--- config.mk ---
export PLATFORM = asap7
export DESIGN_NAME = lane_shift_scheduler_flat
export DESIGN_NICKNAME = d
export VERILOG_FILES = /design/src/rtl/lane_shift_scheduler_pkg.sv /design/src/rtl/lane_shift_scheduler_if.sv /design/src/rtl/lane_speed_counter.sv /design/src/rtl/lane_shift_scheduler.sv /design/src/flat_wrapper.sv
export SDC_FILE = /design/constraint.sdc
export NUM_CORES = 1
export LEC_CHECK = 0
export ABC_CLOCK_PERIOD_IN_PS = 410
export CAP_MARGIN = 15
export CORE_MARGIN = 1.2
export CORE_UTILIZATION = 40
export CORNER = BC
export DETAILED_ROUTE_END_ITERATION = 12
export DONT_BUFFER_PORTS = 1
export PLACE_DENSITY = 0.61
export SLEW_MARGIN = 40
export SYNTH_ARGS = -nofsm -noshare
export SYNTH_HDL_FRONTEND = slang
export SYNTH_SLANG_ARGS = --single-unit
export TNS_END_PERCENT = 5
--- constraint.sdc ---
# times in ps, capacitances in fF
create_clock -name SC_STATEMACHINEBACKG_CLOCK_50 -period 410 [get_ports SC_STATEMACHINEBACKG_CLOCK_50]
set_input_delay 61.5 -clock SC_STATEMACHINEBACKG_CLOCK_50 [delete_from_list [all_inputs] [get_ports SC_STATEMACHINEBACKG_CLOCK_50]]
set_output_delay 61.5 -clock SC_STATEMACHINEBACKG_CLOCK_50 [all_outputs]
set_load 1 [all_outputs]
--- src/rtl/lane_shift_scheduler_pkg.sv ---
// Shared definitions for the lane shift scheduler.
//   - state_e     : scheduler FSM states
//   - SHIFT_*     : shiftselection codes driven to the lane registers
//   - level_limit : speed-counter limit for a game level (before lane scaling)
//   - LANE_DIV    : per-lane extra right-shift of the level limit
package lane_shift_scheduler_pkg;

    typedef enum logic [1:0] {
        S_IDLE  = 2'd0,
        S_LOAD  = 2'd1,
        S_RUN   = 2'd2,
        S_GRANT = 2'd3
    } state_e;

    localparam logic [1:0] SHIFT_HOLD  = 2'b11;
    localparam logic [1:0] SHIFT_RIGHT = 2'b10;
    localparam logic [1:0] SHIFT_LEFT  = 2'b01;

    localparam int LIMIT_W = 25;

    // Lane i uses LANE_DIV[i % 4]; lanes 1 and 3 run two and four times faster.
    localparam int unsigned LANE_DIV [4] = '{0, 1, 0, 2};

    function automatic logic [LIMIT_W-1:0] level_limit(input logic [2:0] level);
        case (level)
            3'd1:       return 25'h1FFFFFF;
            3'd2:       return 25'h1E00000;
            3'd3:       return 25'h1800000;
            3'd4, 3'd5: return 25'h1000000;
            default:    return '0;
        endcase
    endfunction

endpackage

--- src/rtl/lane_shift_scheduler_if.sv ---
// Control/status bundle between the game controller and the lane shift scheduler.
//   level_InBus        : game level 0..5 (6/7 read as 0)
//   pause_InHigh       : freeze speed counters, block grants
//   busy_InHigh        : shared shift datapath busy, block grants
//   shift_valid_Out    : one-cycle shift strobe
//   lane_select_OutBus : granted lane
//   shiftselection_Out : 11 hold, 10 right, 01 left
//   clear_OutLow       : active-low clear of the lane registers
//   pending_OutBus     : per-lane pending shift flags
//   overrun_OutHigh    : sticky lost-event flag
interface lane_shift_scheduler_if #(
    parameter int LANES = 4
);
    localparam int LW = (LANES > 1) ? $clog2(LANES) : 1;

    logic [2:0]       level_InBus;
    logic             pause_InHigh;
    logic             busy_InHigh;
    logic             shift_valid_Out;
    logic [LW-1:0]    lane_select_OutBus;
    logic [1:0]       shiftselection_Out;
    logic             clear_OutLow;
    logic [LANES-1:0] pending_OutBus;
    logic             overrun_OutHigh;

    modport master (
        output level_InBus, pause_InHigh, busy_InHigh,
        input  shift_valid_Out, lane_select_OutBus, shiftselection_Out,
        input  clear_OutLow, pending_OutBus, overrun_OutHigh
    );

    modport slave (
        input  level_InBus, pause_InHigh, busy_InHigh,
        output shift_valid_Out, lane_select_OutBus, shiftselection_Out,
        output clear_OutLow, pending_OutBus, overrun_OutHigh
    );
endinterface

--- src/rtl/lane_speed_counter.sv ---
// Reloadable per-lane down-counter.
//   clk_i/rst_i : clock, asynchronous active-high reset
//   clear_i     : force count to 0
//   load_i      : load limit_i
//   run_i       : decrement; at 0 reload limit_i and pulse expire_o
//   limit_i     : reload value (period is limit_i + 1 cycles)
//   expire_o    : combinational, high in the cycle the count wraps
module lane_speed_counter #(
    parameter int CNT_WIDTH = 25
) (
    input  logic                 clk_i,
    input  logic                 rst_i,
    input  logic                 clear_i,
    input  logic                 load_i,
    input  logic                 run_i,
    input  logic [CNT_WIDTH-1:0] limit_i,
    output logic                 expire_o
);
    logic [CNT_WIDTH-1:0] count_q, count_d;

    always_comb begin
        count_d  = count_q;
        expire_o = 1'b0;
        if (clear_i) begin
            count_d = '0;
        end else if (load_i) begin
            count_d = limit_i;
        end else if (run_i) begin
            if (count_q == '0) begin
                count_d  = limit_i;
                expire_o = 1'b1;
            end else begin
                count_d = count_q - 1'b1;
            end
        end
    end

    always_ff @(posedge clk_i or posedge rst_i) begin
        if (rst_i) count_q <= '0;
        else       count_q <= count_d;
    end
endmodule

--- src/rtl/lane_shift_scheduler.sv ---
// Lane shift scheduler: LANES background lanes each run a speed counter whose
// expiry raises a pending flag; a round-robin arbiter grants one pending lane
// at a time to the shared shift datapath with a one-cycle strobe.
//   SC_STATEMACHINEBACKG_CLOCK_50    : clock
//   SC_STATEMACHINEBACKG_RESET_InHigh: asynchronous active-high reset
//   bus                              : lane_shift_scheduler_if slave modport
module lane_shift_scheduler
    import lane_shift_scheduler_pkg::*;
#(
    parameter int LANES     = 4,
    parameter int CNT_WIDTH = 25,
    parameter int DIV_SCALE = 0
) (
    input  logic                   SC_STATEMACHINEBACKG_CLOCK_50,
    input  logic                   SC_STATEMACHINEBACKG_RESET_InHigh,
    lane_shift_scheduler_if.slave  bus
);
    localparam int LW = (LANES > 1) ? $clog2(LANES) : 1;

    state_e           state_q, state_d;
    logic [2:0]       level_reg_q, level_reg_d;
    logic [LW-1:0]    last_grant_q, last_grant_d;
    logic [LANES-1:0] pending_q, pending_d;
    logic             overrun_q, overrun_d;

    logic [2:0]           eff_level;
    logic [LANES-1:0]     expire;
    logic                 run_en;
    logic [CNT_WIDTH-1:0] lane_limit [LANES];
    logic                 grant_found;
    logic [LW-1:0]        grant_sel;
    logic [LW-1:0]        rr_cand;

    assign eff_level = (bus.level_InBus > 3'd5) ? 3'd0 : bus.level_InBus;
    assign run_en    = ((state_q == S_RUN) || (state_q == S_GRANT)) && !bus.pause_InHigh;

    for (genvar i = 0; i < LANES; i++) begin : g_lane
        localparam int SHAMT = int'(LANE_DIV[i % 4]) + DIV_SCALE;

        assign lane_limit[i] = CNT_WIDTH'(level_limit(level_reg_q) >> SHAMT);

        lane_speed_counter #(.CNT_WIDTH(CNT_WIDTH)) u_cnt (
            .clk_i   (SC_STATEMACHINEBACKG_CLOCK_50),
            .rst_i   (SC_STATEMACHINEBACKG_RESET_InHigh),
            .clear_i (state_q == S_IDLE),
            .load_i  (state_q == S_LOAD),
            .run_i   (run_en),
            .limit_i (lane_limit[i]),
            .expire_o(expire[i])
        );
    end

    // Round-robin: first pending lane strictly after last_grant, wrapping.
    always_comb begin
        grant_found = 1'b0;
        grant_sel   = last_grant_q;
        rr_cand     = last_grant_q;
        for (int k = 1; k <= LANES; k++) begin
            rr_cand = LW'((int'(last_grant_q) + k) % LANES);
            if (!grant_found && pending_q[rr_cand]) begin
                grant_found = 1'b1;
                grant_sel   = rr_cand;
            end
        end
    end

    always_comb begin
        state_d      = state_q;
        level_reg_d  = level_reg_q;
        last_grant_d = last_grant_q;
        case (state_q)
            S_IDLE: begin
                if (eff_level != 3'd0) begin
                    state_d     = S_LOAD;
                    level_reg_d = eff_level;
                end
            end
            S_LOAD: state_d = S_RUN;
            S_RUN, S_GRANT: begin
                // A level change wins over a new grant; a strobe already in
                // S_GRANT is still visible this cycle because outputs decode state_q.
                if (eff_level != level_reg_q) begin
                    level_reg_d = eff_level;
                    state_d     = (eff_level != 3'd0) ? S_LOAD : S_IDLE;
                end else if ((state_q == S_RUN) && grant_found &&
                             !bus.busy_InHigh && !bus.pause_InHigh) begin
                    state_d      = S_GRANT;
                    last_grant_d = grant_sel;
                end else begin
                    state_d = S_RUN;
                end
            end
            default: state_d = S_IDLE;
        endcase
    end

    // Pending/overrun: a grant clears its lane on exit, but an expiry of that
    // same lane in the grant cycle re-sets it without counting as overrun.
    always_comb begin
        pending_d = pending_q;
        overrun_d = overrun_q;
        if (state_q == S_LOAD) begin
            pending_d = '0;
            overrun_d = 1'b0;
        end else if ((state_q == S_RUN) || (state_q == S_GRANT)) begin
            for (int i = 0; i < LANES; i++) begin
                if (expire[i]) begin
                    if (pending_q[i] && !((state_q == S_GRANT) && (int'(last_grant_q) == i)))
                        overrun_d = 1'b1;
                    pending_d[i] = 1'b1;
                end else if ((state_q == S_GRANT) && (int'(last_grant_q) == i)) begin
                    pending_d[i] = 1'b0;
                end
            end
        end
        if (state_d == S_IDLE) pending_d = '0;
    end

    always_ff @(posedge SC_STATEMACHINEBACKG_CLOCK_50 or posedge SC_STATEMACHINEBACKG_RESET_InHigh) begin
        if (SC_STATEMACHINEBACKG_RESET_InHigh) begin
            state_q      <= S_IDLE;
            level_reg_q  <= 3'd0;
            last_grant_q <= LW'(LANES - 1);
            pending_q    <= '0;
            overrun_q    <= 1'b0;
        end else begin
            state_q      <= state_d;
            level_reg_q  <= level_reg_d;
            last_grant_q <= last_grant_d;
            pending_q    <= pending_d;
            overrun_q    <= overrun_d;
        end
    end

    // Outputs decode the state register directly so reset kills a strobe at once.
    assign bus.shift_valid_Out    = (state_q == S_GRANT);
    assign bus.lane_select_OutBus = last_grant_q;
    assign bus.shiftselection_Out = (state_q != S_GRANT) ? SHIFT_HOLD :
                                    (last_grant_q[0] ? SHIFT_LEFT : SHIFT_RIGHT);
    assign bus.clear_OutLow       = (state_q != S_IDLE);
    assign bus.pending_OutBus     = pending_q;
    assign bus.overrun_OutHigh    = overrun_q;
endmodule

--- src/flat_wrapper.sv ---
// flat-port wrapper written by rule: the top's interface ports become plain ports
module lane_shift_scheduler_flat import lane_shift_scheduler_pkg::*;
#(
    parameter int LANES     = 4,
    parameter int CNT_WIDTH = 25,
    parameter int DIV_SCALE = 0
)
  (SC_STATEMACHINEBACKG_CLOCK_50, SC_STATEMACHINEBACKG_RESET_InHigh, bus_level_InBus, bus_pause_InHigh, bus_busy_InHigh, bus_shift_valid_Out, bus_lane_select_OutBus, bus_shiftselection_Out, bus_clear_OutLow, bus_pending_OutBus, bus_overrun_OutHigh);
  lane_shift_scheduler_if #(.LANES(LANES)) bus_i ();
  input  logic SC_STATEMACHINEBACKG_CLOCK_50;
  input  logic SC_STATEMACHINEBACKG_RESET_InHigh;
  input wire logic [$bits(bus_i.level_InBus)-1:0] bus_level_InBus;
  input wire logic [$bits(bus_i.pause_InHigh)-1:0] bus_pause_InHigh;
  input wire logic [$bits(bus_i.busy_InHigh)-1:0] bus_busy_InHigh;
  output wire logic [$bits(bus_i.shift_valid_Out)-1:0] bus_shift_valid_Out;
  output wire logic [$bits(bus_i.lane_select_OutBus)-1:0] bus_lane_select_OutBus;
  output wire logic [$bits(bus_i.shiftselection_Out)-1:0] bus_shiftselection_Out;
  output wire logic [$bits(bus_i.clear_OutLow)-1:0] bus_clear_OutLow;
  output wire logic [$bits(bus_i.pending_OutBus)-1:0] bus_pending_OutBus;
  output wire logic [$bits(bus_i.overrun_OutHigh)-1:0] bus_overrun_OutHigh;
  assign bus_i.level_InBus = bus_level_InBus;
  assign bus_i.pause_InHigh = bus_pause_InHigh;
  assign bus_i.busy_InHigh = bus_busy_InHigh;
  assign bus_shift_valid_Out = bus_i.shift_valid_Out;
  assign bus_lane_select_OutBus = bus_i.lane_select_OutBus;
  assign bus_shiftselection_Out = bus_i.shiftselection_Out;
  assign bus_clear_OutLow = bus_i.clear_OutLow;
  assign bus_pending_OutBus = bus_i.pending_OutBus;
  assign bus_overrun_OutHigh = bus_i.overrun_OutHigh;
  lane_shift_scheduler #(.LANES(LANES), .CNT_WIDTH(CNT_WIDTH), .DIV_SCALE(DIV_SCALE)) u_core (.SC_STATEMACHINEBACKG_CLOCK_50(SC_STATEMACHINEBACKG_CLOCK_50), .SC_STATEMACHINEBACKG_RESET_InHigh(SC_STATEMACHINEBACKG_RESET_InHigh), .bus(bus_i));
endmodule
==> results of run 1 <==
==> kinds of logic after synthesis <==
| logic type | Yosys count |
|---|---|
| other | 1 |
| XOR/XNOR | 11 |
| AO/OA/AOI/OAI | 319 |
| AND/OR/NAND/NOR | 234 |
| buffers and inverters | 134 |
| flip-flops | 112 |
==> sequential cells by signal (all words and copies together), names as in the netlist <==
signal                         count
u_core.bus.pending_OutBus          4
u_core.bus.lane_select_OutBus      2
u_core.state_q                     2
u_core.level_reg_q                 3
u_core.bus.overrun_OutHigh         1
u_core.g_lane.u_cnt.count_q      100
==> stage by stage <==
stage	utilization (%)	cell area, sq um
6_report	43.6	116
4_1_cts	43.6	116
5_1_grt	43.6	116
2_1_floorplan	-	115
3_3_place_gp	43.0	115
3_5_place_dp	43.0	115
==> power by group <==
part | internal (W) | switching, W | total [W]
clock | 0.0000813 | 0.000149 | 0.000230
sequential | 0.000541 | 0.000211 | 0.000753
combinational | 0.000733 | 0.000842 | 0.00157
total | 0.00136 | 0.00120 | 0.00256
==> worst paths after layout <==
check                                                       start                                  to  cells past startpoint
worst max register to register                  u_core.state_q[1]  u_core.g_lane[1].u_cnt.count_q[12]                      6
worst min-delay path                           bus_level_InBus[0]               u_core.level_reg_q[0]                      2
min in group asynchronous       SC_STATEMACHINEBACKG_RESET_InHigh  u_core.g_lane[2].u_cnt.count_q[20]                      1
max in group asynchronous       SC_STATEMACHINEBACKG_RESET_InHigh  u_core.g_lane[0].u_cnt.count_q[18]                      2
worst min register to register  u_core.g_lane[3].u_cnt.count_q[7]   u_core.g_lane[3].u_cnt.count_q[7]                      1
worst max-delay path                            u_core.state_q[1]  u_core.g_lane[1].u_cnt.count_q[12]                      6
==> placed cells by master, fill, tap and decap left out, types with 3 or more instances in the layout <==
master / count
XNOR2x2: 6
DFFASRHQNx1: 112
NOR2x1: 19
AND5x1: 9
OAI21x1: 63
AND2x2: 35
AO32x1: 13
AO21x2: 3
AND4x2: 3
BUFx4: 9
OR3x1: 16
AOI22x1: 33
AO22x1: 5
OA21x2: 52
OR2x2: 10
AOI221x1: 4
AND5x2: 4
AND3x1: 57
XOR2x2: 3
INVx1: 85
AND4x1: 25
BUFx3: 6
TIEHIx1: 112
OA211x2: 9
OAI22x1: 4
NAND3x1: 4
NAND2x1: 44
AO21x1: 111
AOI21x1: 17
OR4x1: 5
==> layer usage <==
| metal | share of wire (%) | up-vias |
|---|---|---|
| M1 | - | 2953 |
| M2 | 41 | 4566 |
| M3 | 50 | 343 |
| M4 | 6.8 | 36 |
| M5 | 2.1 | 0 |
| M6 | 0 | 0 |
| M7 | 0 | - |
==> final cells by class <==
type,count,area [sq um],area share (%)
Clock buffer,11,1.22,1.05
Clock inverter,5,0.452,0.388
Inverter,86,3.78,3.24
Multi-Input combinational cell,564,59.3,50.9
Sequential cell,112,42.5,36.5
Tap cell,120,3.50,3.01
Tie cell,112,4.90,4.21
Timing Repair Buffer,8,0.816,0.702
==> critical path, cell delays in order, from the launching register on <==
cell         delay [ps]
DFFASRHQNx1          92
INVx1                48
AND2x2               30
AO21x1               55
AO21x1               39
AO21x1               19
OA211x2              26
==> flow_summary.json, run 1 <==
{
  "cts_setup_buffers": 0,
  "clock_latency_ps": 53,
  "grt_use_m3_pct": 15.1,
  "crit_type": "register to register",
  "nFillCells": 1356,
  "synth_most_common_cell": "DFFASRHQNx1",
  "synth_comb_area_leader": "compound AO/OA/AOI/OAI gates",
  "synth_xor_area_share_pct": 1.64,
  "maxCapViolCount": 0,
  "numCtsBuffers": 9,
  "synthTopCellsByCount": "DFFASRHQNx1 (112), AO21x1 (111), INVx1 (86), OAI21x1 (63), AND3x1 (57)",
  "fin_total_pwr_w": 0.00256,
  "synthTopCellsByArea": "DFFASRHQNx1 (39%), AO21x1 (8.9%), OAI21x1 (6.7%)",
  "grt_pass1_vias": 7086,
  "dieHeight_um": 19.0,
  "wirelength_um": 2220,
  "seq_area_frac_synth_pct": 38.7,
  "setup_tns_ps": 0,
  "ant_nets": 0,
  "clk_path_buf_depth": 2,
  "drive_gt1_share_pct": 16.9,
  "synthArstFlopShare_pct": 100,
  "rsz0062_at_grt": "false",
  "m4_length_um": 151,
  "yosysUniqueCellTypes": 39,
  "power.density_mw_per_mm2": 22000,
  "yosysTopAreaCell": "DFFASRHQNx1",
  "fmax_ghz": 3.12,
  "instances_no_fill": 1018,
  "synth-simple-area-share_pct": 20.5,
  "grt_usage_pct": 7.51,
  "port_buffers": 0,
  "synth_adder_area_share_pct": 0,
  "drc": 0,
  "syn_area_per_cell_sq_um": 0.135,
  "place_congestion": 0.570,
  "hp-class": "input pin to register",
  "cp-end-kind": "register",
  "ys_warn_count": 1,
  "worst_pin_slew_ps": 127,
  "drtPass1Iterations": 3,
  "m2_usage_pct": 18.4,
  "fp-row-count": 60,
  "clkSlewWorstSetupHoldPaths_ps": 27,
  "viasPerCell": 7.76,
  "core_sq_um": 267,
  "vias": 7898,
  "ff2ff_setup_slack_ps": 90,
  "m3_length_um": 1110,
  "status": "completed",
  "grt_start_max_net_pins": 57,
  "finalNetCount": 900,
  "hpwl_um": 1510,
  "netlist_area_sq_um": 110,
  "cts.sinks": 112,
  "cp.required_ps": 458,
  "slew-limit-headroom_pct": 60.4,
  "start_kind": "register",
  "m2_length_um": 905,
  "first_iter_violations": 205,
  "ys_seq_elements": 112,
  "clockRootBuffer": "BUFx4",
  "cts_tree": "built",
  "synth_largest_type_area_fraction_pct": 38.7,
  "synthesis.instances": 811,
  "grt_use_m4_pct": 1.37,
  "synth_compound_area_share_pct": 31.9,
  "post-place-ws_ps": 95.5,
  "ys.flop_type": "DFFASRHQNx1",
  "io_pins": 18,
  "cts_hold_buffers": 0,
  "die_x_um": 19.0,
  "finClkSkew_ps": 5.80,
  "hold_violations": 0,
  "hold_ws_ps": 14.4,
  "power.static_leakage_nw": 55.1,
  "grt-busiest-layer": "M2",
  "placed_cells": 1002,
  "die-area_sq_um": 359,
  "fin_crit_ps": 320,
  "setup_slack_ps": 89.6,
  "cts_resized": 0,
  "start_util_pct": 41.1,
  "finalSetupViolCount": 0,
  "diodes": 0,
  "wire_per_inst_um": 2.18,
  "fin_crit_sh_pct": 78.2,
  "overflow": 0,
  "grt_pass1_wl_um": 3590,
  "worstPathMaxFanout": 17,
  "peakVddDrop_mv": 7.10,
  "slew_viol_final": 0,
  "htree_levels": 3,
  "arrival_ps": 368,
  "area_delta_synth_final_pct": 6.12
}
No activity file was read; power rests on OpenSTA's default activity.
==> inputs of run 2 (changes only) <==
- ABC_AREA: default -> 1
- ABC_CLOCK_PERIOD_IN_PS: 410 -> 290
- PLACE_DENSITY: 0.61 -> 0.63
- clock period: 410 -> 290 ps (I/O delays scaled with it)
==> flow_summary.json, run 2 <==
{
  "status": "completed",
  "drtPass1Iterations": 3,
  "core_sq_um": 301,
  "slew_viol_final": 0,
  "finalNetCount": 1026,
  "synth_xor_area_share_pct": 8.74,
  "overflow": 0,
  "rsz0062_at_grt": "false",
  "vias": 7946,
  "synth_comb_area_leader": "simple AND/OR/NAND/NOR gates",
  "clkSlewWorstSetupHoldPaths_ps": 26,
  "clockRootBuffer": "BUFx4",
  "top_register": "u_core.g_lane.u_cnt.count_q",
  "cp.required_ps": 339,
  "start_kind": "register",
  "synthesis.instances": 912,
  "largest_register_ffs": 100,
  "diodes": 0,
  "io_pins": 18,
  "instances_no_fill": 1152,
  "maxCapViolCount": 0,
  "htree_levels": 3,
  "arrival_ps": 321,
  "worstPathMaxFanout": 9,
  "yosysTopAreaCell": "DFFASRHQNx1",
  "grt_pass1_wl_um": 3530,
  "finalSetupViolCount": 0,
  "synthTopCellsByCount": "NAND2x1 (151), DFFASRHQNx1 (112), INVx1 (80), AND3x1 (78), NOR2x1 (78)",
  "synthArstFlopShare_pct": 100,
  "cts_tree": "built",
  "start_util_pct": 40.8,
  "netlist_area_sq_um": 123,
  "synthTopCellsByArea": "DFFASRHQNx1 (35%), NAND2x1 (11%), AOI21x1 (6.2%)",
  "synth_adder_area_share_pct": 0,
  "viasPerCell": 6.90,
  "hold_violations": 0,
  "nFillCells": 1578,
  "power.density_mw_per_mm2": 31400,
  "numCtsBuffers": 9,
  "fmax_ghz": 3.68,
  "cts.sinks": 112,
  "cts_setup_buffers": 0,
  "post-place-ws_ps": 7.66,
  "die-area_sq_um": 397,
  "area_delta_synth_final_pct": 7.88,
  "synth-simple-area-share_pct": 31.6,
  "ys_warn_count": 1,
  "post-route-util_pct": 44.0,
  "syn_area_per_cell_sq_um": 0.135,
  "ys_seq_elements": 112,
  "yosysUniqueCellTypes": 32,
  "setup_tns_ps": 0,
  "place_congestion": 0.544,
  "clock_latency_ps": 53,
  "grt_start_max_net_pins": 56,
  "peakVddDrop_mv": 7.31,
  "worst_pin_slew_ps": 152,
  "ant_nets": 0,
  "clk_path_buf_depth": 2,
  "setup_slack_ps": 18.0,
  "drc": 0,
  "crit_type": "register to register",
  "grt_pass1_vias": 7266,
  "hp-class": "input pin to asynchronous set/reset pin",
  "placed_cells": 1135,
  "finClkSkew_ps": 5.94,
  "synth_most_common_cell": "NAND2x1",
  "cp-end-kind": "register",
  "hpwl_um": 1510,
  "wirelength_um": 2200,
  "port_buffers": 0,
  "seq_area_frac_synth_pct": 34.6,
  "synth_compound_area_share_pct": 19.2,
  "synth_largest_type_area_fraction_pct": 34.6,
  "ff2ff_setup_slack_ps": 18,
  "drive_gt1_share_pct": 18.1,
  "wire_per_inst_um": 1.91,
  "mostFrequentLayoutCell": "NAND2x1",
  "grt_usage_pct": 6.85,
  "slew-limit-headroom_pct": 52.4,
  "power.static_leakage_nw": 68.6,
  "dieHeight_um": 19.9,
  "first_iter_violations": 126,
  "fp-row-count": 64,
  "fin_crit_ps": 272,
  "die_x_um": 19.9,
  "ys.flop_type": "DFFASRHQNx1",
  "final_cell_mix": "NAND2x1 (151), DFFASRHQNx1 (112), TIEHIx1 (112)",
  "fin_crit_sh_pct": 93.8
}
==> run 2: final timing paths <==
path	cells after the start	from	endpoint
max	10	u_core.g_lane[2].u_cnt.count_q[0]	u_core.g_lane[2].u_cnt.count_q[8]
min	1	SC_STATEMACHINEBACKG_RESET_InHigh	u_core.g_lane[0].u_cnt.count_q[8]
max reg2reg	10	u_core.g_lane[2].u_cnt.count_q[0]	u_core.g_lane[2].u_cnt.count_q[8]
min reg2reg	1	u_core.g_lane[1].u_cnt.count_q[24]	u_core.g_lane[1].u_cnt.count_q[24]
max in group asynchronous	2	SC_STATEMACHINEBACKG_RESET_InHigh	u_core.g_lane[3].u_cnt.count_q[13]
min in group SC_STATEMACHINEBACKG_CLOCK_50	2	bus_pause_InHigh	u_core.g_lane[0].u_cnt.count_q[14]
==> run 2: final cells by class <==
cell class	instances	area [sq um]	area share [%]
clock buffer	11	1.33	1.00
clock inverter	5	0.656	0.495
inverter	80	3.53	2.66
multi-input combinational	675	73.1	55.2
sequential	112	42.5	32.0
tap	128	3.73	2.82
tie	112	4.90	3.70
timing repair buffer	29	2.81	2.12
==> run 2: power breakdown <==
group	leakage [nW]	internal [W]	switching, W	total [W]
Sequential	12.3	0.000846	0.000324	0.00117
Clock	1.40	0.000126	0.000213	0.000339
Combinational	54.9	0.00114	0.00152	0.00265
==> run 2: metrics by stage <==
stage / area, sq um / power, W / hold WS, ps
after floorplan: 128 / 0.00364 / 38.8
after global placement: 130 / 0.00383 / 41.8
after detailed placement: 130 / 0.00385 / 41.5
after CTS: 133 / 0.00418 / 1.50
after global routing: 133 / 0.00433 / 1.28
final: 133 / 0.00416 / 2.14
==> run 2: cells by family (layout without fill, tap and decap cells) <==
group / Yosys count / in the layout
flip-flops: 112 / 112
AND/OR/NAND/NOR: 406 / 406
other: 1 / 112
buffers and inverters: 124 / 125
AO/OA/AOI/OAI: 202 / 202
XOR/XNOR: 67 / 67
==> run 2: metal layers <==
metal / global-route usage [%] / up-vias / wire (um)
M7: 0 / - / 0
M6: 0 / 0 / 0
M5: 1.10 / 0 / 31
M4: 1.33 / 30 / 133
M3: 14.2 / 273 / 1120
M2: 16.4 / 4562 / 910
M1: - / 3081 / -
==> run 2: what timing repair did <==
action	CTS	global route
endpoints found under the hold margin	1	0
endpoints found under the setup margin	0	9
hold buffers	1	0
resized for setup	0	1
==> run 2: critical path, stage by stage, from the launching register on <==
cell and delay (ps):
DFFASRHQNx1 56, NAND2x1 26, NOR2x2 19, NAND2x1 23
NOR2x2 25, NAND3x1 20, OAI21x1 15, BUFx3 27
INVx2 19, AND3x1 23, OAI21x1 7
